<file path="config.mk">
export PLATFORM = ihp-sg13g2
export DESIGN_NAME = ttc_event_gen19
export DESIGN_NICKNAME = d
export VERILOG_FILES = /design/src/rtl/ttc_event_gen19.sv
export SDC_FILE = /design/constraint.sdc
export NUM_CORES = 1
export LEC_CHECK = 0
export BUFFER_PORTS_ARGS = -buffer_cell sg13g2_buf_4
export CELL_PAD_IN_SITES_DETAIL_PLACEMENT = 1
export CELL_PAD_IN_SITES_GLOBAL_PLACEMENT = 1
export CORE_MARGIN = 20
export CORE_UTILIZATION = 50
export DETAILED_ROUTE_END_ITERATION = 16
export PLACE_DENSITY = 0.91
export SYNTH_ARGS = -nofsm -noshare
export SYNTH_HDL_FRONTEND = slang
export SYNTH_SLANG_ARGS = --single-unit
</file>
<file path="constraint.sdc">
create_clock -name pclk19 -period 2.4 [get_ports pclk19]
set_input_delay 0 -clock pclk19 [delete_from_list [all_inputs] [get_ports pclk19]]
set_output_delay 0 -clock pclk19 [all_outputs]
set_load 0.005 [all_outputs]
</file>
<file path="src/rtl/ttc_event_gen19.sv">
// Timer/counter event generator: prescaled up/down counter with interval,
// match and overflow event pulses and a software counter restart.
// Ports:
//   pclk19, n_p_reset19    clock, async active-low reset
//   pwdata19               write data shared by all register strobes
//   cntr_ctrl_sel19        control write strobe (pwdata19[6:0])
//   interval_sel19         interval write strobe
//   match_sel19[2:0]       one-hot match 1..3 write strobes
//   count_val19            current counter value
//   cntr_ctrl_out19        control readback (bit4 reads 0)
//   interval_intr19        interval reached pulse
//   match_intr19[3:1]      match n pulses
//   overflow_intr19        free-run wrap pulse
//   restart19              software restart pulse
module ttc_event_gen19 (
  input  logic        pclk19,
  input  logic        n_p_reset19,
  input  logic [15:0] pwdata19,
  input  logic        cntr_ctrl_sel19,
  input  logic        interval_sel19,
  input  logic [2:0]  match_sel19,
  output logic [15:0] count_val19,
  output logic [6:0]  cntr_ctrl_out19,
  output logic        interval_intr19,
  output logic [3:1]  match_intr19,
  output logic        overflow_intr19,
  output logic        restart19
);

  localparam int unsigned CNT_W  = 16;
  localparam int unsigned CTRL_W = 7;
  localparam int unsigned PRE_W  = 8;
  localparam int unsigned N_MAT  = 3;

  logic [CTRL_W-1:0] ctrl_q;
  logic [CNT_W-1:0]  interval_q;
  logic [CNT_W-1:0]  match_q [N_MAT];
  logic [PRE_W-1:0]  pre_q;

  logic              dis_c, intv_mode_c, dec_c, mat_en_c;
  logic              tick_c;
  logic              restart_wr_c;
  logic [CNT_W-1:0]  cnt_nxt_c;
  logic [CNT_W-1:0]  load_val_c;
  logic              int_hit_c, ovf_hit_c;
  logic [N_MAT-1:0]  mat_hit_c;

  assign dis_c        = ctrl_q[0];
  assign intv_mode_c  = ctrl_q[1];
  assign dec_c        = ctrl_q[2];
  assign mat_en_c     = ctrl_q[3];
  assign restart_wr_c = cntr_ctrl_sel19 & pwdata19[4];

  assign cntr_ctrl_out19 = ctrl_q;

  // Tick when the low prescaler bits for the selected divide ratio are all ones
  always_comb begin
    tick_c = 1'b0;
    case (ctrl_q[6:5])
      2'b00:   tick_c = 1'b1;
      2'b01:   tick_c = &pre_q[1:0];
      2'b10:   tick_c = &pre_q[3:0];
      default: tick_c = &pre_q;
    endcase
    tick_c = tick_c & ~dis_c;
  end

  // Next count and the events that update produces
  always_comb begin
    cnt_nxt_c = count_val19;
    int_hit_c = 1'b0;
    ovf_hit_c = 1'b0;
    if (!dec_c) begin
      if (intv_mode_c && (count_val19 == interval_q)) begin
        cnt_nxt_c = '0;
        int_hit_c = 1'b1;
      end else begin
        // Also covers interval mode with count above a lowered interval
        cnt_nxt_c = count_val19 + CNT_W'(1);
        ovf_hit_c = (count_val19 == {CNT_W{1'b1}});
      end
    end else if (intv_mode_c) begin
      if (count_val19 == '0) begin
        cnt_nxt_c = interval_q;
        int_hit_c = 1'b1;
      end else begin
        cnt_nxt_c = count_val19 - CNT_W'(1);
      end
    end else begin
      cnt_nxt_c = count_val19 - CNT_W'(1);
      ovf_hit_c = (count_val19 == '0);
    end
    // A tick that leaves the count unchanged never raises a match
    for (int i = 0; i < int'(N_MAT); i++) begin
      mat_hit_c[i] = mat_en_c && (cnt_nxt_c != count_val19) &&
                     (cnt_nxt_c == match_q[i]);
    end
  end

  // Restart load value follows the direction/mode bits of the same write
  always_comb begin
    load_val_c = '0;
    if (pwdata19[2]) begin
      load_val_c = pwdata19[1] ? interval_q : {CNT_W{1'b1}};
    end
  end

  // Configuration registers
  always_ff @(posedge pclk19 or negedge n_p_reset19) begin
    if (!n_p_reset19) begin
      ctrl_q     <= CTRL_W'(7'h01);
      interval_q <= '0;
      for (int i = 0; i < int'(N_MAT); i++) match_q[i] <= '0;
    end else begin
      if (cntr_ctrl_sel19) ctrl_q <= {pwdata19[6:5], 1'b0, pwdata19[3:0]};
      if (interval_sel19)  interval_q <= pwdata19;
      for (int i = 0; i < int'(N_MAT); i++) begin
        if (match_sel19[i]) match_q[i] <= pwdata19;
      end
    end
  end

  // Prescaler, counter and registered event pulses
  always_ff @(posedge pclk19 or negedge n_p_reset19) begin
    if (!n_p_reset19) begin
      pre_q           <= '0;
      count_val19     <= '0;
      interval_intr19 <= 1'b0;
      match_intr19    <= '0;
      overflow_intr19 <= 1'b0;
      restart19       <= 1'b0;
    end else if (restart_wr_c) begin
      pre_q           <= '0;
      count_val19     <= load_val_c;
      interval_intr19 <= 1'b0;
      match_intr19    <= '0;
      overflow_intr19 <= 1'b0;
      restart19       <= 1'b1;
    end else begin
      restart19       <= 1'b0;
      interval_intr19 <= 1'b0;
      match_intr19    <= '0;
      overflow_intr19 <= 1'b0;
      if (!dis_c) pre_q <= pre_q + PRE_W'(1);
      if (tick_c) begin
        count_val19     <= cnt_nxt_c;
        interval_intr19 <= int_hit_c;
        match_intr19    <= mat_hit_c;
        overflow_intr19 <= ovf_hit_c;
      end
    end
  end

endmodule

</file>
==> report_table.html, run 1 <==
<table>
<tr><th>Metric</th><th>Value</th></tr>
<tr><th colspan="2">Outcome</th></tr>
<tr><td>Outcome</td><td>finished with violations</td></tr>
<tr><td>Violated checks</td><td>fanout limit</td></tr>
<tr><th colspan="2">Timing</th></tr>
<tr><td>Time the worst path needs with I/O delays and setup</td><td>2.34 ns</td></tr>
<tr><td>Final setup violating endpoints</td><td>0</td></tr>
<tr><td>Slew headroom</td><td>85.7%</td></tr>
<tr><td>Final Max Slew Viols</td><td>0</td></tr>
<tr><td>Sum of negative setup slack</td><td>0 ns</td></tr>
<tr><td>Skew final</td><td>0.0179 ns</td></tr>
<tr><td>Highest achievable clock rate</td><td>428 MHz</td></tr>
<tr><td>Final count of hold timing violations</td><td>0</td></tr>
<tr><td>Max-fanout violation count</td><td>1</td></tr>
<tr><td>Slew @ Worst Pin</td><td>0.358 ns</td></tr>
<tr><td>Final Cycle Share</td><td>97.5%</td></tr>
<tr><td>Tightest hold margin</td><td>0.251 ns</td></tr>
<tr><th colspan="2">Finish</th></tr>
<tr><td>Final design utilization</td><td>58.0%</td></tr>
<tr><td>Final Cell Area</td><td>14,200 um2</td></tr>
<tr><td>Most frequent standard cell in the layout excluding fill and tap cells</td><td>sg13g2_dfrbpq_1</td></tr>
<tr><td>Most frequent cells in the layout</td><td>sg13g2_dfrbpq_1 (100), sg13g2_buf_1 (94), sg13g2_o21ai_1 (89)</td></tr>
<tr><td>Layout cell share with drive strength beyond 1</td><td>12.1%</td></tr>
<tr><td>Area added between synthesis and finish</td><td>13.6%</td></tr>
<tr><td>Number of fillers in the final layout</td><td>1,611</td></tr>
<tr><td>Final Instance Count excl. Fillers</td><td>910</td></tr>
<tr><td>Nets@finish</td><td>923</td></tr>
<tr><td>Diode insertion count for antenna repair</td><td>0</td></tr>
<tr><th colspan="2">Synthesis</th></tr>
<tr><td>Library cell occupying the most area in the post-synthesis netlist</td><td>sg13g2_dfrbpq_1</td></tr>
<tr><td>Cell types with the largest area share after synthesis</td><td>sg13g2_dfrbpq_1 (39%), sg13g2_mux2_1 (8.6%), sg13g2_o21ai_1 (6.5%)</td></tr>
<tr><td>Share of the yosys chip area belonging to registers</td><td>39.2%</td></tr>
<tr><td>Number of synthesized register bits</td><td>100</td></tr>
<tr><td>Syn Inst Count</td><td>777</td></tr>
<tr><td>Average footprint of a synthesized cell</td><td>16.1 um2</td></tr>
<tr><td>Area share of the largest cell type after synthesis</td><td>39.2%</td></tr>
<tr><td>Count of distinct cell types in the synthesized netlist</td><td>41</td></tr>
<tr><td>Yosys warning total</td><td>1</td></tr>
<tr><td>Synthesized net count</td><td>800</td></tr>
<tr><td>Cell area after technology mapping</td><td>12,500 um2</td></tr>
<tr><th colspan="2">Worst setup path</th></tr>
<tr><td>FF-to-FF Start</td><td>count_val19[0]</td></tr>
<tr><td>Critical Path End Type</td><td>flip-flop</td></tr>
<tr><td>Arrival @ worst endpoint</td><td>2.52 ns</td></tr>
<tr><td>Reg2Reg Depth</td><td>14</td></tr>
<tr><td>Highest fanout seen on the critical path</td><td>8</td></tr>
<tr><td>Class of the most critical setup path</td><td>reg -&gt; reg</td></tr>
<tr><td>Capturing element of the worst setup path</td><td>match_intr19[1]</td></tr>
<tr><td>Setup slack of the most critical reg-to-reg path</td><td>0.06 ns</td></tr>
<tr><td>End of the worst register-to-register path</td><td>match_intr19[1]</td></tr>
<tr><td>Required time at the endpoint of the critical path</td><td>2.58 ns</td></tr>
<tr><td>Worst setup path start</td><td>count_val19[0]</td></tr>
<tr><td>Kind of launch point of the worst setup path</td><td>flip-flop</td></tr>
<tr><th colspan="2">Worst hold path</th></tr>
<tr><td>Start point of the worst hold path</td><td>pwdata19[8]</td></tr>
<tr><td>Class of the tightest hold or removal check</td><td>in -&gt; reg</td></tr>
<tr><th colspan="2">Global routing</th></tr>
<tr><td>Metal3 demand-to-capacity share in global routing</td><td>17.2%</td></tr>
<tr><td>Leftover overflow at the end of global routing</td><td>0</td></tr>
<tr><td>Initial antenna violation count</td><td>0</td></tr>
<tr><td>Maximum number of pins on one net before global-route repair</td><td>17</td></tr>
<tr><td>Via count of the first global-routing pass</td><td>6,697</td></tr>
<tr><td>Metal2 capacity usage during global routing</td><td>32.2%</td></tr>
<tr><td>Wire length of the first global-routing pass</td><td>53,300 um</td></tr>
<tr><td>Routing usage on Metal4</td><td>0.913%</td></tr>
<tr><td>Overall Global Routing Usage</td><td>12.1%</td></tr>
<tr><td>Routing layer with the top usage in global route</td><td>Metal2</td></tr>
<tr><th colspan="2">Flow run</th></tr>
<tr><td>Maximum capacitance violations</td><td>0</td></tr>
<tr><th colspan="2">Detailed routing</th></tr>
<tr><td>DR DRC count</td><td>0</td></tr>
<tr><td>Number of nets with antenna violations after routing</td><td>0</td></tr>
<tr><td>Vias after detailed routing</td><td>6,854</td></tr>
<tr><td>Final wirelength</td><td>35,800 um</td></tr>
<tr><td>Routed Metal4 length</td><td>3440 um</td></tr>
<tr><td>Wire length per cell</td><td>39.4 um</td></tr>
<tr><td>Iteration-0 DRC count of the detailed router</td><td>672</td></tr>
<tr><td>Post-DR vias/cell</td><td>7.53</td></tr>
<tr><td>Metal3 wire length</td><td>14,500 um</td></tr>
<tr><td>Detailed Routing Iterations Pass 1</td><td>5</td></tr>
<tr><td>Wire length the detailed router placed on Metal2</td><td>17,800 um</td></tr>
<tr><th colspan="2">Floorplanning</th></tr>
<tr><td>IO Count</td><td>52</td></tr>
<tr><td>Tap cell count</td><td>0</td></tr>
<tr><td>Starting density of the core</td><td>51.1%</td></tr>
<tr><td>Die Span X</td><td>198 um</td></tr>
<tr><td>Die area</td><td>39,200 um2</td></tr>
<tr><td>Row count</td><td>41</td></tr>
<tr><td>Floorplan core area</td><td>24,500 um2</td></tr>
<tr><td>Vertical die dimension</td><td>198 um</td></tr>
<tr><th colspan="2">Placed design</th></tr>
<tr><td>Number of buffer cells added on primary ports</td><td>50</td></tr>
<tr><td>Estimated wirelength of the detail-placed design</td><td>25,900 um</td></tr>
<tr><td>Post-Place Cell Area</td><td>12,800 um2</td></tr>
<tr><td>GP Congestion</td><td>0.556</td></tr>
<tr><td>Number of cells in the design after placement</td><td>839</td></tr>
<tr><th colspan="2">CTS</th></tr>
<tr><td>CTS tree</td><td>built</td></tr>
<tr><td>Buffer cell driving the clock tree root</td><td>sg13g2_buf_8</td></tr>
<tr><td>CTS Buffer Depth</td><td>2</td></tr>
<tr><td>H-tree lvl count</td><td>4</td></tr>
<tr><td>Clock net sink count</td><td>100</td></tr>
<tr><td>Source-to-sink clock delay at the later pin of the worst-skew pair</td><td>0.31 ns</td></tr>
<tr><td>CTS clk-pin slew, worst paths</td><td>0.03 ns</td></tr>
<tr><td>Clock buffers created by TritonCTS</td><td>17</td></tr>
<tr><th colspan="2">Power and ir drop</th></tr>
<tr><td>Reported leakage power</td><td>635 nW</td></tr>
<tr><td>Areal power density over the cells</td><td>407 nW/um2</td></tr>
<tr><td>Worst vdd rail ir drop</td><td>15,000 uV</td></tr>
</table>
[report_power, final]
part / total, mW / switching, mW / internal (mW)
combinational: 1.54 / 0.915 / 0.622
sequential: 2.67 / 0.192 / 2.48
clock: 1.57 / 0.556 / 1.01
total: 5.78 / 1.66 / 4.11
[registers in the layout, indices dropped and copies added, names as in the netlist]
register / flops
interval_intr19: 1
cntr_ctrl_out19: 6
match_q: 48
pre_q: 8
restart19: 1
match_intr19: 3
overflow_intr19: 1
count_val19: 16
interval_q: 16
[layer usage]
layer,share of wire [%],up-vias
Metal5,0.20,-
Metal3,40,457
Metal2,50,3346
Metal1,-,3037
Metal4,9.6,14
[cell families after synthesis]
logic type / Yosys count / share of synthesized area (%)
muxes: 60 / 8.87
AOI/OAI and AO/OA: 170 / 13.5
other: 1 / 0.0581
and+or+nand+nor: 266 / 20.0
buffers and inverters: 107 / 9.87
DFF: 100 / 39.2
xor gates and xnor gates: 73 / 8.48
[critical path, stage by stage (launching register included)]
cell             delay, ns
sg13g2_dfrbpq_1       0.23
sg13g2_buf_1          0.14
sg13g2_nor4_2         0.18
sg13g2_buf_1          0.17
sg13g2_buf_1          0.18
sg13g2_nand4_1        0.16
sg13g2_buf_4          0.12
sg13g2_nor2_1         0.08
sg13g2_a221oi_1       0.08
sg13g2_buf_1          0.16
sg13g2_nor2_2         0.12
sg13g2_or3_1          0.12
sg13g2_nand3_1        0.09
sg13g2_nor4_1         0.18
sg13g2_and4_1         0.20
[layout make-up]
class	instances	area, um2	area share, %
multi-input combinational	569	6380	44.9
sequential	100	4900	34.5
timing repair buffer	180	1930	13.6
clock buffer	17	749	5.28
inverter	31	169	1.19
clock inverter	12	65.3	0.460
tie	1	7.26	0.0511
[Yosys cell counts]
cell	instances
sg13g2_dfrbpq_1	100
sg13g2_o21ai_1	89
sg13g2_nand2_1	72
sg13g2_mux2_1	59
sg13g2_nor2_1	52
sg13g2_a21oi_1	41
sg13g2_buf_1	41
sg13g2_xnor2_1	37
sg13g2_xor2_1	36
sg13g2_inv_1	31
sg13g2_nand3_1	25
sg13g2_nand4_1	17
sg13g2_nor3_1	16
sg13g2_a22oi_1	15
sg13g2_a221oi_1	14
sg13g2_buf_8	13
sg13g2_and2_1	10
sg13g2_nor2b_1	9
sg13g2_nor4_1	9
sg13g2_buf_2	8
sg13g2_buf_4	8
sg13g2_or3_1	8
sg13g2_a21o_1	7
sg13g2_and4_1	7
sg13g2_nand2b_1	7
sg13g2_buf_16	6
sg13g2_nor4_2	6
sg13g2_a21oi_2	4
sg13g2_and3_1	4
sg13g2_nor3_2	4
sg13g2_or4_1	4
sg13g2_nand3b_1	3
sg13g2_or2_1	3
sg13g2_and4_2	2
sg13g2_nand2_2	2
sg13g2_nor2_2	2
sg13g2_or4_2	2
sg13g2_mux4_1	1
sg13g2_or2_2	1
sg13g2_or3_2	1
sg13g2_tielo	1
[worst min-delay path by stage]
stage | to | slack, ns | cells past startpoint
floorplan | cntr_ctrl_out19[0] | 0.07 | 1
global placement | cntr_ctrl_out19[0] | 0.17 | 2
detailed placement | cntr_ctrl_out19[0] | 0.18 | 2
CTS | match_q[8] | 0.23 | 4
global route | interval_q[10] | 0.24 | 4
finish | match_q[8] | 0.25 | 4
[stage by stage]
step                      worst slack (ns)  power, mW
after floorplan                      0.594       3.69
after global placement               0.103       3.98
after detailed placement            0.0522       4.07
after CTS                           0.0123       5.68
after global routing               -0.0398       5.96
final                               0.0610       5.78
[timing repair]
item / in CTS / in global routing
hold buffers: 25 / 0
setup endpoints to repair: 1 / 3
setup buffers: 2 / 15
hold endpoints to repair: 73 / 0
gates resized for setup: 0 / 11
pin swaps: 1 / 10
Power figures use the tool's default switching activity.
==> run 2, diff against run 1 <==
Clock period 2.4 ns to 2.8 ns, I/O delays scaled along.
==> run 2 against run 1 <==
- the flow still finishes with violations (fanout limit)
- routed wire length down 0.91%
- clock skew up 0.0055 ns
- clock power down 15%
- non-clock buffer count down 30
- worst setup slack better by 0.21 ns
- critical path type unchanged
==> report_table.html, run 2 (synthesis gave the netlist of run 1 again) <==
<table>
<tr><th>Metric</th><th>Value</th></tr>
<tr><th colspan="2">CTS</th></tr>
<tr><td>Source-to-sink clock delay at the later pin of the worst-skew pair</td><td>0.31 ns (about the same)</td></tr>
<tr><td>H-tree lvl count</td><td>4 (unchanged)</td></tr>
<tr><td>Clock net sink count</td><td>100 (unchanged)</td></tr>
<tr><td>Buffer cell driving the clock tree root</td><td>sg13g2_buf_8</td></tr>
<tr><td>CTS Buffer Depth</td><td>2 (unchanged)</td></tr>
<tr><td>CTS tree</td><td>built</td></tr>
<tr><td>Clock buffers created by TritonCTS</td><td>17 (unchanged)</td></tr>
<tr><td>CTS clk-pin slew, worst paths</td><td>0.03 ns (about the same)</td></tr>
<tr><th colspan="2">Placed design</th></tr>
<tr><td>Number of buffer cells added on primary ports</td><td>50 (unchanged)</td></tr>
<tr><td>Post-Place Cell Area</td><td>12,700 um2 (-0.82%)</td></tr>
<tr><td>Estimated wirelength of the detail-placed design</td><td>25,300 um (-2.3%)</td></tr>
<tr><td>GP Congestion</td><td>0.557 (+0.18%)</td></tr>
<tr><th colspan="2">Floorplanning</th></tr>
<tr><td>Tap cell count</td><td>0 (unchanged)</td></tr>
<tr><td>IO Count</td><td>52 (unchanged)</td></tr>
<tr><td>Floorplan core area</td><td>24,500 um2 (unchanged)</td></tr>
<tr><td>Row count</td><td>41 (unchanged)</td></tr>
<tr><td>Starting density of the core</td><td>51.1% (unchanged)</td></tr>
<tr><td>Vertical die dimension</td><td>198 um (unchanged)</td></tr>
<tr><td>Die Span X</td><td>198 um (unchanged)</td></tr>
<tr><td>Die area</td><td>39,200 um2 (unchanged)</td></tr>
<tr><th colspan="2">Detailed routing</th></tr>
<tr><td>Post-DR vias/cell</td><td>7.65 (+1.6%)</td></tr>
<tr><td>Metal3 wire length</td><td>14,400 um (-0.73%)</td></tr>
<tr><td>Routed Metal4 length</td><td>3050 um (-11%)</td></tr>
<tr><td>Number of nets with antenna violations after routing</td><td>0 (unchanged)</td></tr>
<tr><td>Detailed Routing Iterations Pass 1</td><td>4 (-1)</td></tr>
<tr><td>DR DRC count</td><td>0 (unchanged)</td></tr>
<tr><td>Vias after detailed routing</td><td>6,734 (-1.8%)</td></tr>
<tr><td>Wire length per cell</td><td>40.4 um (+2.5%)</td></tr>
<tr><td>Iteration-0 DRC count of the detailed router</td><td>689 (+2.5%)</td></tr>
<tr><td>Final wirelength</td><td>35,500 um (-0.91%)</td></tr>
<tr><td>Wire length the detailed router placed on Metal2</td><td>17,900 um (+0.21%)</td></tr>
<tr><th colspan="2">Global routing</th></tr>
<tr><td>Maximum number of pins on one net before global-route repair</td><td>17 (unchanged)</td></tr>
<tr><td>Initial antenna violation count</td><td>0 (unchanged)</td></tr>
<tr><td>Wire length of the first global-routing pass</td><td>52,900 um (-0.73%)</td></tr>
<tr><td>Leftover overflow at the end of global routing</td><td>0 (unchanged)</td></tr>
<tr><td>Overall Global Routing Usage</td><td>12.1% (about the same)</td></tr>
<tr><td>Via count of the first global-routing pass</td><td>6,682 (-0.22%)</td></tr>
<tr><th colspan="2">Timing</th></tr>
<tr><td>Final Max Slew Viols</td><td>0 (unchanged)</td></tr>
<tr><td>Highest achievable clock rate</td><td>395 MHz (-7.6%)</td></tr>
<tr><td>Slew @ Worst Pin</td><td>0.705 ns (+0.347 ns)</td></tr>
<tr><td>Final count of hold timing violations</td><td>0 (unchanged)</td></tr>
<tr><td>Final setup violating endpoints</td><td>0 (unchanged)</td></tr>
<tr><td>Max-fanout violation count</td><td>1 (unchanged)</td></tr>
<tr><td>Time the worst path needs with I/O delays and setup</td><td>2.53 ns (+0.193 ns)</td></tr>
<tr><td>Skew final</td><td>0.0234 ns (+0.00547 ns)</td></tr>
<tr><td>Slew headroom</td><td>71.9% (-14 points)</td></tr>
<tr><td>Sum of negative setup slack</td><td>0 ns (unchanged)</td></tr>
<tr><td>Setup repair after global routing missed its margin</td><td>no</td></tr>
<tr><td>Final Cycle Share</td><td>90.4% (-7.0 points)</td></tr>
<tr><th colspan="2">Worst setup path</th></tr>
<tr><td>Highest fanout seen on the critical path</td><td>8 (unchanged)</td></tr>
<tr><td>Critical Path End Type</td><td>flip-flop</td></tr>
<tr><td>Class of the most critical setup path</td><td>reg -&gt; reg</td></tr>
<tr><td>Arrival @ worst endpoint</td><td>2.71 ns (+0.19 ns)</td></tr>
<tr><td>Required time at the endpoint of the critical path</td><td>2.98 ns (+0.40 ns)</td></tr>
<tr><td>Kind of launch point of the worst setup path</td><td>flip-flop</td></tr>
<tr><th colspan="2">Finish</th></tr>
<tr><td>Final design utilization</td><td>56.9% (-1.1 points)</td></tr>
<tr><td>Number of flip-flops in the largest register</td><td>48 (unchanged)</td></tr>
<tr><td>Final Cell Area</td><td>13,900 um2 (-1.8%)</td></tr>
<tr><td>Diode insertion count for antenna repair</td><td>0 (unchanged)</td></tr>
<tr><td>Number of fillers in the final layout</td><td>1,607 (-0.25%)</td></tr>
<tr><td>Most frequent standard cell in the layout excluding fill and tap cells</td><td>sg13g2_dfrbpq_1</td></tr>
<tr><td>Layout cell share with drive strength beyond 1</td><td>10.3% (-1.7 points)</td></tr>
<tr><td>Reg with most FFs</td><td>match_q</td></tr>
<tr><td>Most frequent cells in the layout</td><td>sg13g2_dfrbpq_1 (100), sg13g2_o21ai_1 (89), sg13g2_buf_1 (74)</td></tr>
<tr><td>Nets@finish</td><td>893 (-3.3%)</td></tr>
<tr><td>Largest registers ranked by flip-flop count</td><td>match_q: 48 flops, count_val19: 16 flops, interval_q: 16 flops</td></tr>
<tr><td>Area added between synthesis and finish</td><td>11.5%</td></tr>
<tr><th colspan="2">Power and ir drop</th></tr>
<tr><td>Total power</td><td>4.89 mW (-15%)</td></tr>
<tr><td>Reported leakage power</td><td>657 nW (+3.5%)</td></tr>
<tr><td>Areal power density over the cells</td><td>351 nW/um2 (-14%)</td></tr>
<tr><td>Worst vdd rail ir drop</td><td>8130 uV (-46%)</td></tr>
<tr><th colspan="2">Outcome</th></tr>
<tr><td>Violated checks</td><td>fanout limit</td></tr>
<tr><td>Outcome</td><td>finished with violations</td></tr>
<tr><th colspan="2">Flow run</th></tr>
<tr><td>Maximum capacitance violations</td><td>0 (unchanged)</td></tr>
<tr><th colspan="2">Worst hold path</th></tr>
<tr><td>Class of the tightest hold or removal check</td><td>in -&gt; reg</td></tr>
</table>
==> run 2: cell count changes in the layout (fill, tap and decap cells not counted), moves of 2 or more <==
cell,change
sg13g2_buf_1,-20
sg13g2_buf_4,-2
sg13g2_nor2_1,+2
sg13g2_and4_1,+2
sg13g2_buf_2,-9
sg13g2_and4_2,-2
sg13g2_nor2_2,-2
==> run 2: final cells by class <==
class | instances | area [um2] | area share (%)
Sequential cell | 100 | 4900 | 35.2
Tie cell | 1 | 7.26 | 0.0521
Clock buffer | 17 | 749 | 5.38
Multi-Input combinational cell | 569 | 6360 | 45.6
Timing Repair Buffer | 150 | 1690 | 12.1
Inverter | 31 | 169 | 1.21
Clock inverter | 12 | 65.3 | 0.469
==> run 2: power breakdown <==
part | switching [mW] | total [mW] | internal (mW)
Combinational | 0.760 | 1.26 | 0.497
Clock | 0.471 | 1.34 | 0.869
Sequential | 0.167 | 2.29 | 2.12
Total | 1.40 | 4.89 | 3.49
==> run 2: worst paths after layout <==
check,start,endpoint,slack [ns],depth (start not counted)
max reg2reg,count_val19[4],match_intr19[1],0.27,10
max in group asynchronous,n_p_reset19,count_val19[10],1.50,6
min in group asynchronous,n_p_reset19,match_q[12],0.29,2
min reg2reg,match_q[30],match_q[30],0.33,1
min,pwdata19[5],interval_q[5],0.28,4
max,count_val19[4],match_intr19[1],0.27,10
==> run 2: critical path: stages (launching register included) <==
cell	delay, ns
sg13g2_dfrbpq_1	0.28
sg13g2_nor4_2	0.13
sg13g2_nand3_1	0.06
sg13g2_buf_1	0.17
sg13g2_nor2_2	0.13
sg13g2_buf_1	0.18
sg13g2_a221oi_1	0.60
sg13g2_xnor2_1	0.34
sg13g2_nand3_1	0.15
sg13g2_nor4_1	0.17
sg13g2_and4_1	0.19
==> run 2: stage by stage <==
step	worst slack [ns]	instances	hold WS, ns
after floorplan	0.994	777	0.0725
after global placement	0.515	825	0.169
after detailed placement	0.443	825	0.182
after CTS	0.387	880	0.260
after global routing	0.162	880	0.268
final	0.268	880	0.276
==> run 2: layer usage <==
layer / vias up / GRT usage, % / share of wire [%]
Metal1: 2983 / - / -
Metal2: 3293 / 31.7 / 50
Metal3: 430 / 17.5 / 41
Metal4: 28 / 0.935 / 8.6
Metal5: - / 0 / 0.57
==> run 2: what timing repair did <==
| item | 4_1_cts | 5_1_grt |
|---|---|---|
| gates resized for setup | 0 | 0 |
| setup buffers | 0 | 0 |
| hold buffers | 26 | 0 |
| endpoints found under the hold margin | 74 | 0 |
==> run 3, diff against run 2 <==
Settings changed: CORE_UTILIZATION 50 to 53, PLACE_DENSITY 0.91 to 0.95.
==> run 3 against run 2 <==
- the run still ends with fanout limit unresolved
- via count increased by 12%
- power up 3.0%
- register-to-register slack lost 0.16 ns
- fmax decreased by 5.8%
- non-clock buffer count increased by 5
==> report_table.html, run 3 (synthesis gave the netlist of run 1 again) <==
<table>
<tr><th>Metric</th><th>Value</th></tr>
<tr><th colspan="2">Power and ir drop</th></tr>
<tr><td>Share of power burned in the clock network</td><td>27.3% (about the same)</td></tr>
<tr><td>Total net switching power</td><td>1.54 mW (+10%)</td></tr>
<tr><td>Total internal power</td><td>3.49 mW (+0.14%)</td></tr>
<tr><td>Total power</td><td>5.03 mW (+3.0%)</td></tr>
<tr><td>Sequential power share</td><td>45.8% (-1.0 points)</td></tr>
<tr><td>Worst vdd rail ir drop</td><td>4250 uV (-48%)</td></tr>
<tr><td>Reported leakage power</td><td>533 nW (-19%)</td></tr>
<tr><td>Logic gate share of total power</td><td>26.9% (+1.2 points)</td></tr>
<tr><td>Switching fraction of total power</td><td>30.6% (+2.0 points)</td></tr>
<tr><td>Areal power density over the cells</td><td>359 nW/um2 (+2.5%)</td></tr>
<tr><th colspan="2">Global routing</th></tr>
<tr><td>Maximum number of pins on one net before global-route repair</td><td>17 (unchanged)</td></tr>
<tr><td>Wire length of the first global-routing pass</td><td>61,300 um (+16%)</td></tr>
<tr><td>Initial antenna violation count</td><td>0 (unchanged)</td></tr>
<tr><td>Leftover overflow at the end of global routing</td><td>0 (unchanged)</td></tr>
<tr><td>Overall Global Routing Usage</td><td>15.1% (+3.1 points)</td></tr>
<tr><td>Via count of the first global-routing pass</td><td>7,353 (+10%)</td></tr>
<tr><th colspan="2">Detailed routing</th></tr>
<tr><td>Routed Metal4 length</td><td>7050 um (+130%)</td></tr>
<tr><td>Uppermost layer routed</td><td>Metal5</td></tr>
<tr><td>Detailed Routing Iterations Pass 1</td><td>7 (+3)</td></tr>
<tr><td>DR DRC count</td><td>0 (unchanged)</td></tr>
<tr><td>Iteration-0 DRC count of the detailed router</td><td>949 (+38%)</td></tr>
<tr><td>Post-DR vias/cell</td><td>8.53 (+11%)</td></tr>
<tr><td>Final wirelength</td><td>41,900 um (+18%)</td></tr>
<tr><td>Vias after detailed routing</td><td>7,550 (+12%)</td></tr>
<tr><td>Metal3 wire length</td><td>15,800 um (+9.8%)</td></tr>
<tr><td>Number of nets with antenna violations after routing</td><td>0 (unchanged)</td></tr>
<tr><td>Wire length the detailed router placed on Metal2</td><td>18,600 um (+4.0%)</td></tr>
<tr><td>Wire length per cell</td><td>47.4 um (+17%)</td></tr>
<tr><th colspan="2">Floorplanning</th></tr>
<tr><td>Floorplan core area</td><td>22,600 um2 (-7.8%)</td></tr>
<tr><td>Vertical die dimension</td><td>194 um (-2.3%)</td></tr>
<tr><td>IO Count</td><td>52 (unchanged)</td></tr>
<tr><td>Row count</td><td>39 (-4.9%)</td></tr>
<tr><td>Tap cell count</td><td>0 (unchanged)</td></tr>
<tr><td>Starting density of the core</td><td>55.4% (+4.3 points)</td></tr>
<tr><td>Die Span X</td><td>194 um (-2.3%)</td></tr>
<tr><td>Die area</td><td>37,500 um2 (-4.5%)</td></tr>
<tr><th colspan="2">Finish</th></tr>
<tr><td>Layout cell share with drive strength beyond 1</td><td>10.7% (+0.39 points)</td></tr>
<tr><td>Reg with most FFs</td><td>match_q</td></tr>
<tr><td>Final Cell Area</td><td>14,000 um2 (+0.47%)</td></tr>
<tr><td>Most frequent standard cell in the layout excluding fill and tap cells</td><td>sg13g2_dfrbpq_1</td></tr>
<tr><td>Nets@finish</td><td>898 (+0.56%)</td></tr>
<tr><td>Largest registers ranked by flip-flop count</td><td>match_q: 48 flops, count_val19: 16 flops, interval_q: 16 flops</td></tr>
<tr><td>Area added between synthesis and finish</td><td>12.0%</td></tr>
<tr><td>Number of flip-flops in the largest register</td><td>48 (unchanged)</td></tr>
<tr><td>Diode insertion count for antenna repair</td><td>0 (unchanged)</td></tr>
<tr><td>Most frequent cells in the layout</td><td>sg13g2_dfrbpq_1 (100), sg13g2_o21ai_1 (89), sg13g2_buf_1 (76)</td></tr>
<tr><th colspan="2">CTS</th></tr>
<tr><td>Clock net sink count</td><td>100 (unchanged)</td></tr>
<tr><td>H-tree lvl count</td><td>4 (unchanged)</td></tr>
<tr><td>CTS Buffer Depth</td><td>2 (unchanged)</td></tr>
<tr><td>Source-to-sink clock delay at the later pin of the worst-skew pair</td><td>0.31 ns (about the same)</td></tr>
<tr><td>Buffer cell driving the clock tree root</td><td>sg13g2_buf_8</td></tr>
<tr><td>CTS tree</td><td>built</td></tr>
<tr><td>Clock buffers created by TritonCTS</td><td>17 (unchanged)</td></tr>
<tr><td>CTS clk-pin slew, worst paths</td><td>0.03 ns (about the same)</td></tr>
<tr><th colspan="2">Placed design</th></tr>
<tr><td>Estimated wirelength of the detail-placed design</td><td>26,000 um (+2.9%)</td></tr>
<tr><td>Post-Place Cell Area</td><td>12,700 um2 (about the same)</td></tr>
<tr><td>GP Congestion</td><td>0.616 (+11%)</td></tr>
<tr><td>Number of buffer cells added on primary ports</td><td>50 (unchanged)</td></tr>
<tr><th colspan="2">Worst setup path</th></tr>
<tr><td>Setup slack of the most critical reg-to-reg path</td><td>0.11 ns (-0.16 ns)</td></tr>
<tr><td>FF-to-FF Start</td><td>count_val19[3]</td></tr>
<tr><td>Critical Path End Type</td><td>flip-flop</td></tr>
<tr><td>End of the worst register-to-register path</td><td>match_intr19[1]</td></tr>
<tr><td>Worst setup path start</td><td>count_val19[3]</td></tr>
<tr><td>Kind of launch point of the worst setup path</td><td>flip-flop</td></tr>
<tr><td>Class of the most critical setup path</td><td>reg -&gt; reg</td></tr>
<tr><td>Required time at the endpoint of the critical path</td><td>2.99 ns (about the same)</td></tr>
<tr><td>Highest fanout seen on the critical path</td><td>8 (unchanged)</td></tr>
<tr><td>Arrival @ worst endpoint</td><td>2.87 ns (+0.16 ns)</td></tr>
<tr><td>Capturing element of the worst setup path</td><td>match_intr19[1]</td></tr>
<tr><td>Reg2Reg Depth</td><td>11 (+1)</td></tr>
<tr><th colspan="2">Timing</th></tr>
<tr><td>Time the worst path needs with I/O delays and setup</td><td>2.69 ns (+0.156 ns)</td></tr>
<tr><td>Setup repair after global routing missed its margin</td><td>no</td></tr>
<tr><td>Final Max Slew Viols</td><td>0 (unchanged)</td></tr>
<tr><td>Skew final</td><td>0.0133 ns (-0.0101 ns)</td></tr>
<tr><td>Slew @ Worst Pin</td><td>0.666 ns (-0.0390 ns)</td></tr>
<tr><td>Slew headroom</td><td>73.4% (+1.6 points)</td></tr>
<tr><td>Final setup violating endpoints</td><td>0 (unchanged)</td></tr>
<tr><td>Sum of negative setup slack</td><td>0 ns (unchanged)</td></tr>
<tr><td>Highest achievable clock rate</td><td>372 MHz (-5.8%)</td></tr>
<tr><td>Final Cycle Share</td><td>96.0% (+5.6 points)</td></tr>
<tr><td>Max-fanout violation count</td><td>1 (unchanged)</td></tr>
<tr><td>Final count of hold timing violations</td><td>0 (unchanged)</td></tr>
<tr><th colspan="2">Flow run</th></tr>
<tr><td>Maximum capacitance violations</td><td>0 (unchanged)</td></tr>
<tr><th colspan="2">Worst hold path</th></tr>
<tr><td>Number of cells on the worst hold path</td><td>4 (unchanged)</td></tr>
<tr><td>Class of the tightest hold or removal check</td><td>in -&gt; reg</td></tr>
<tr><th colspan="2">Outcome</th></tr>
<tr><td>Outcome</td><td>finished with violations</td></tr>
<tr><td>Violated checks</td><td>fanout limit</td></tr>
</table>
[run 3: changes by cell type in the layout (fill, tap and decap cells not counted)]
cell                  delta
sg13g2_nor2_2            +1
sg13g2_nor3_1            -1
sg13g2_buf_1             +2
sg13g2_nor3_2            +1
sg13g2_buf_2             +1
sg13g2_dlygate4sd3_1     +1
sg13g2_buf_4             +1
sg13g2_nor2_1            -1
[run 3: critical path, stage by stage, from the launching register on]
cell and delay, ns:
sg13g2_dfrbpq_1 0.23, sg13g2_buf_1 0.19, sg13g2_xor2_1 0.12, sg13g2_nor4_2 0.22
sg13g2_and4_1 0.36, sg13g2_buf_1 0.25, sg13g2_a221oi_1 0.18, sg13g2_nor2_2 0.20
sg13g2_xor2_1 0.21, sg13g2_nand2_1 0.13, sg13g2_nor4_1 0.26, sg13g2_and4_1 0.21
[run 3: final cells by class]
class                           count  area [um2]
Fill cell                        1416        8570
Clock inverter                     12        65.3
Multi-Input combinational cell    569        6370
Sequential cell                   100        4900
Clock buffer                       17         749
Inverter                           31         169
Tie cell                            1        7.26
Timing Repair Buffer              155        1740
[run 3: power groups by stage]
| stage | Combinational, mW | Sequential (mW) | Clock (mW) |
|---|---|---|---|
| 2_1_floorplan | 0.948 | 2.22 | 0 |
| 3_3_place_gp | 1.09 | 2.29 | 0 |
| 3_5_place_dp | 1.15 | 2.30 | 0 |
| 4_1_cts | 1.24 | 2.29 | 1.35 |
| 5_1_grt | 1.42 | 2.31 | 1.43 |
| 6_report | 1.35 | 2.30 | 1.38 |
[run 3: metrics by stage]
step | hold slack, ns | worst slack (ns) | utilization (%) | cells
2_1_floorplan | 0.0725 | 0.994 | - | 777
3_3_place_gp | 0.171 | 0.409 | 56.2 | 824
3_5_place_dp | 0.177 | 0.319 | 56.2 | 824
4_1_cts | 0.223 | 0.266 | 61.8 | 880
5_1_grt | 0.260 | 0.0188 | 62.0 | 885
6_report | 0.268 | 0.113 | 62.0 | 885
[run 3: worst min-delay path by stage]
stage	startpoint	end	slack, ns
global route	n_p_reset19	match_q[26]	0.26
global placement	pwdata19[0]	cntr_ctrl_out19[0]	0.17
CTS	pwdata19[10]	interval_q[10]	0.22
detailed placement	pwdata19[0]	cntr_ctrl_out19[0]	0.18
finish	pwdata19[8]	interval_q[8]	0.27
floorplan	pwdata19[0]	cntr_ctrl_out19[0]	0.07
[run 3: repair_timing]
action,4_1_cts,5_1_grt
resized for setup,0,2
setup buffers,0,5
hold buffers,27,0
hold endpoints to repair,75,0
endpoints found under the setup margin,0,2
[run 3: metal layers]
layer	track usage, %	vias to the layer above
Metal5	0.256	-
Metal4	4.77	66
Metal3	20.3	839
Metal2	37.8	3659
Metal1	-	2986
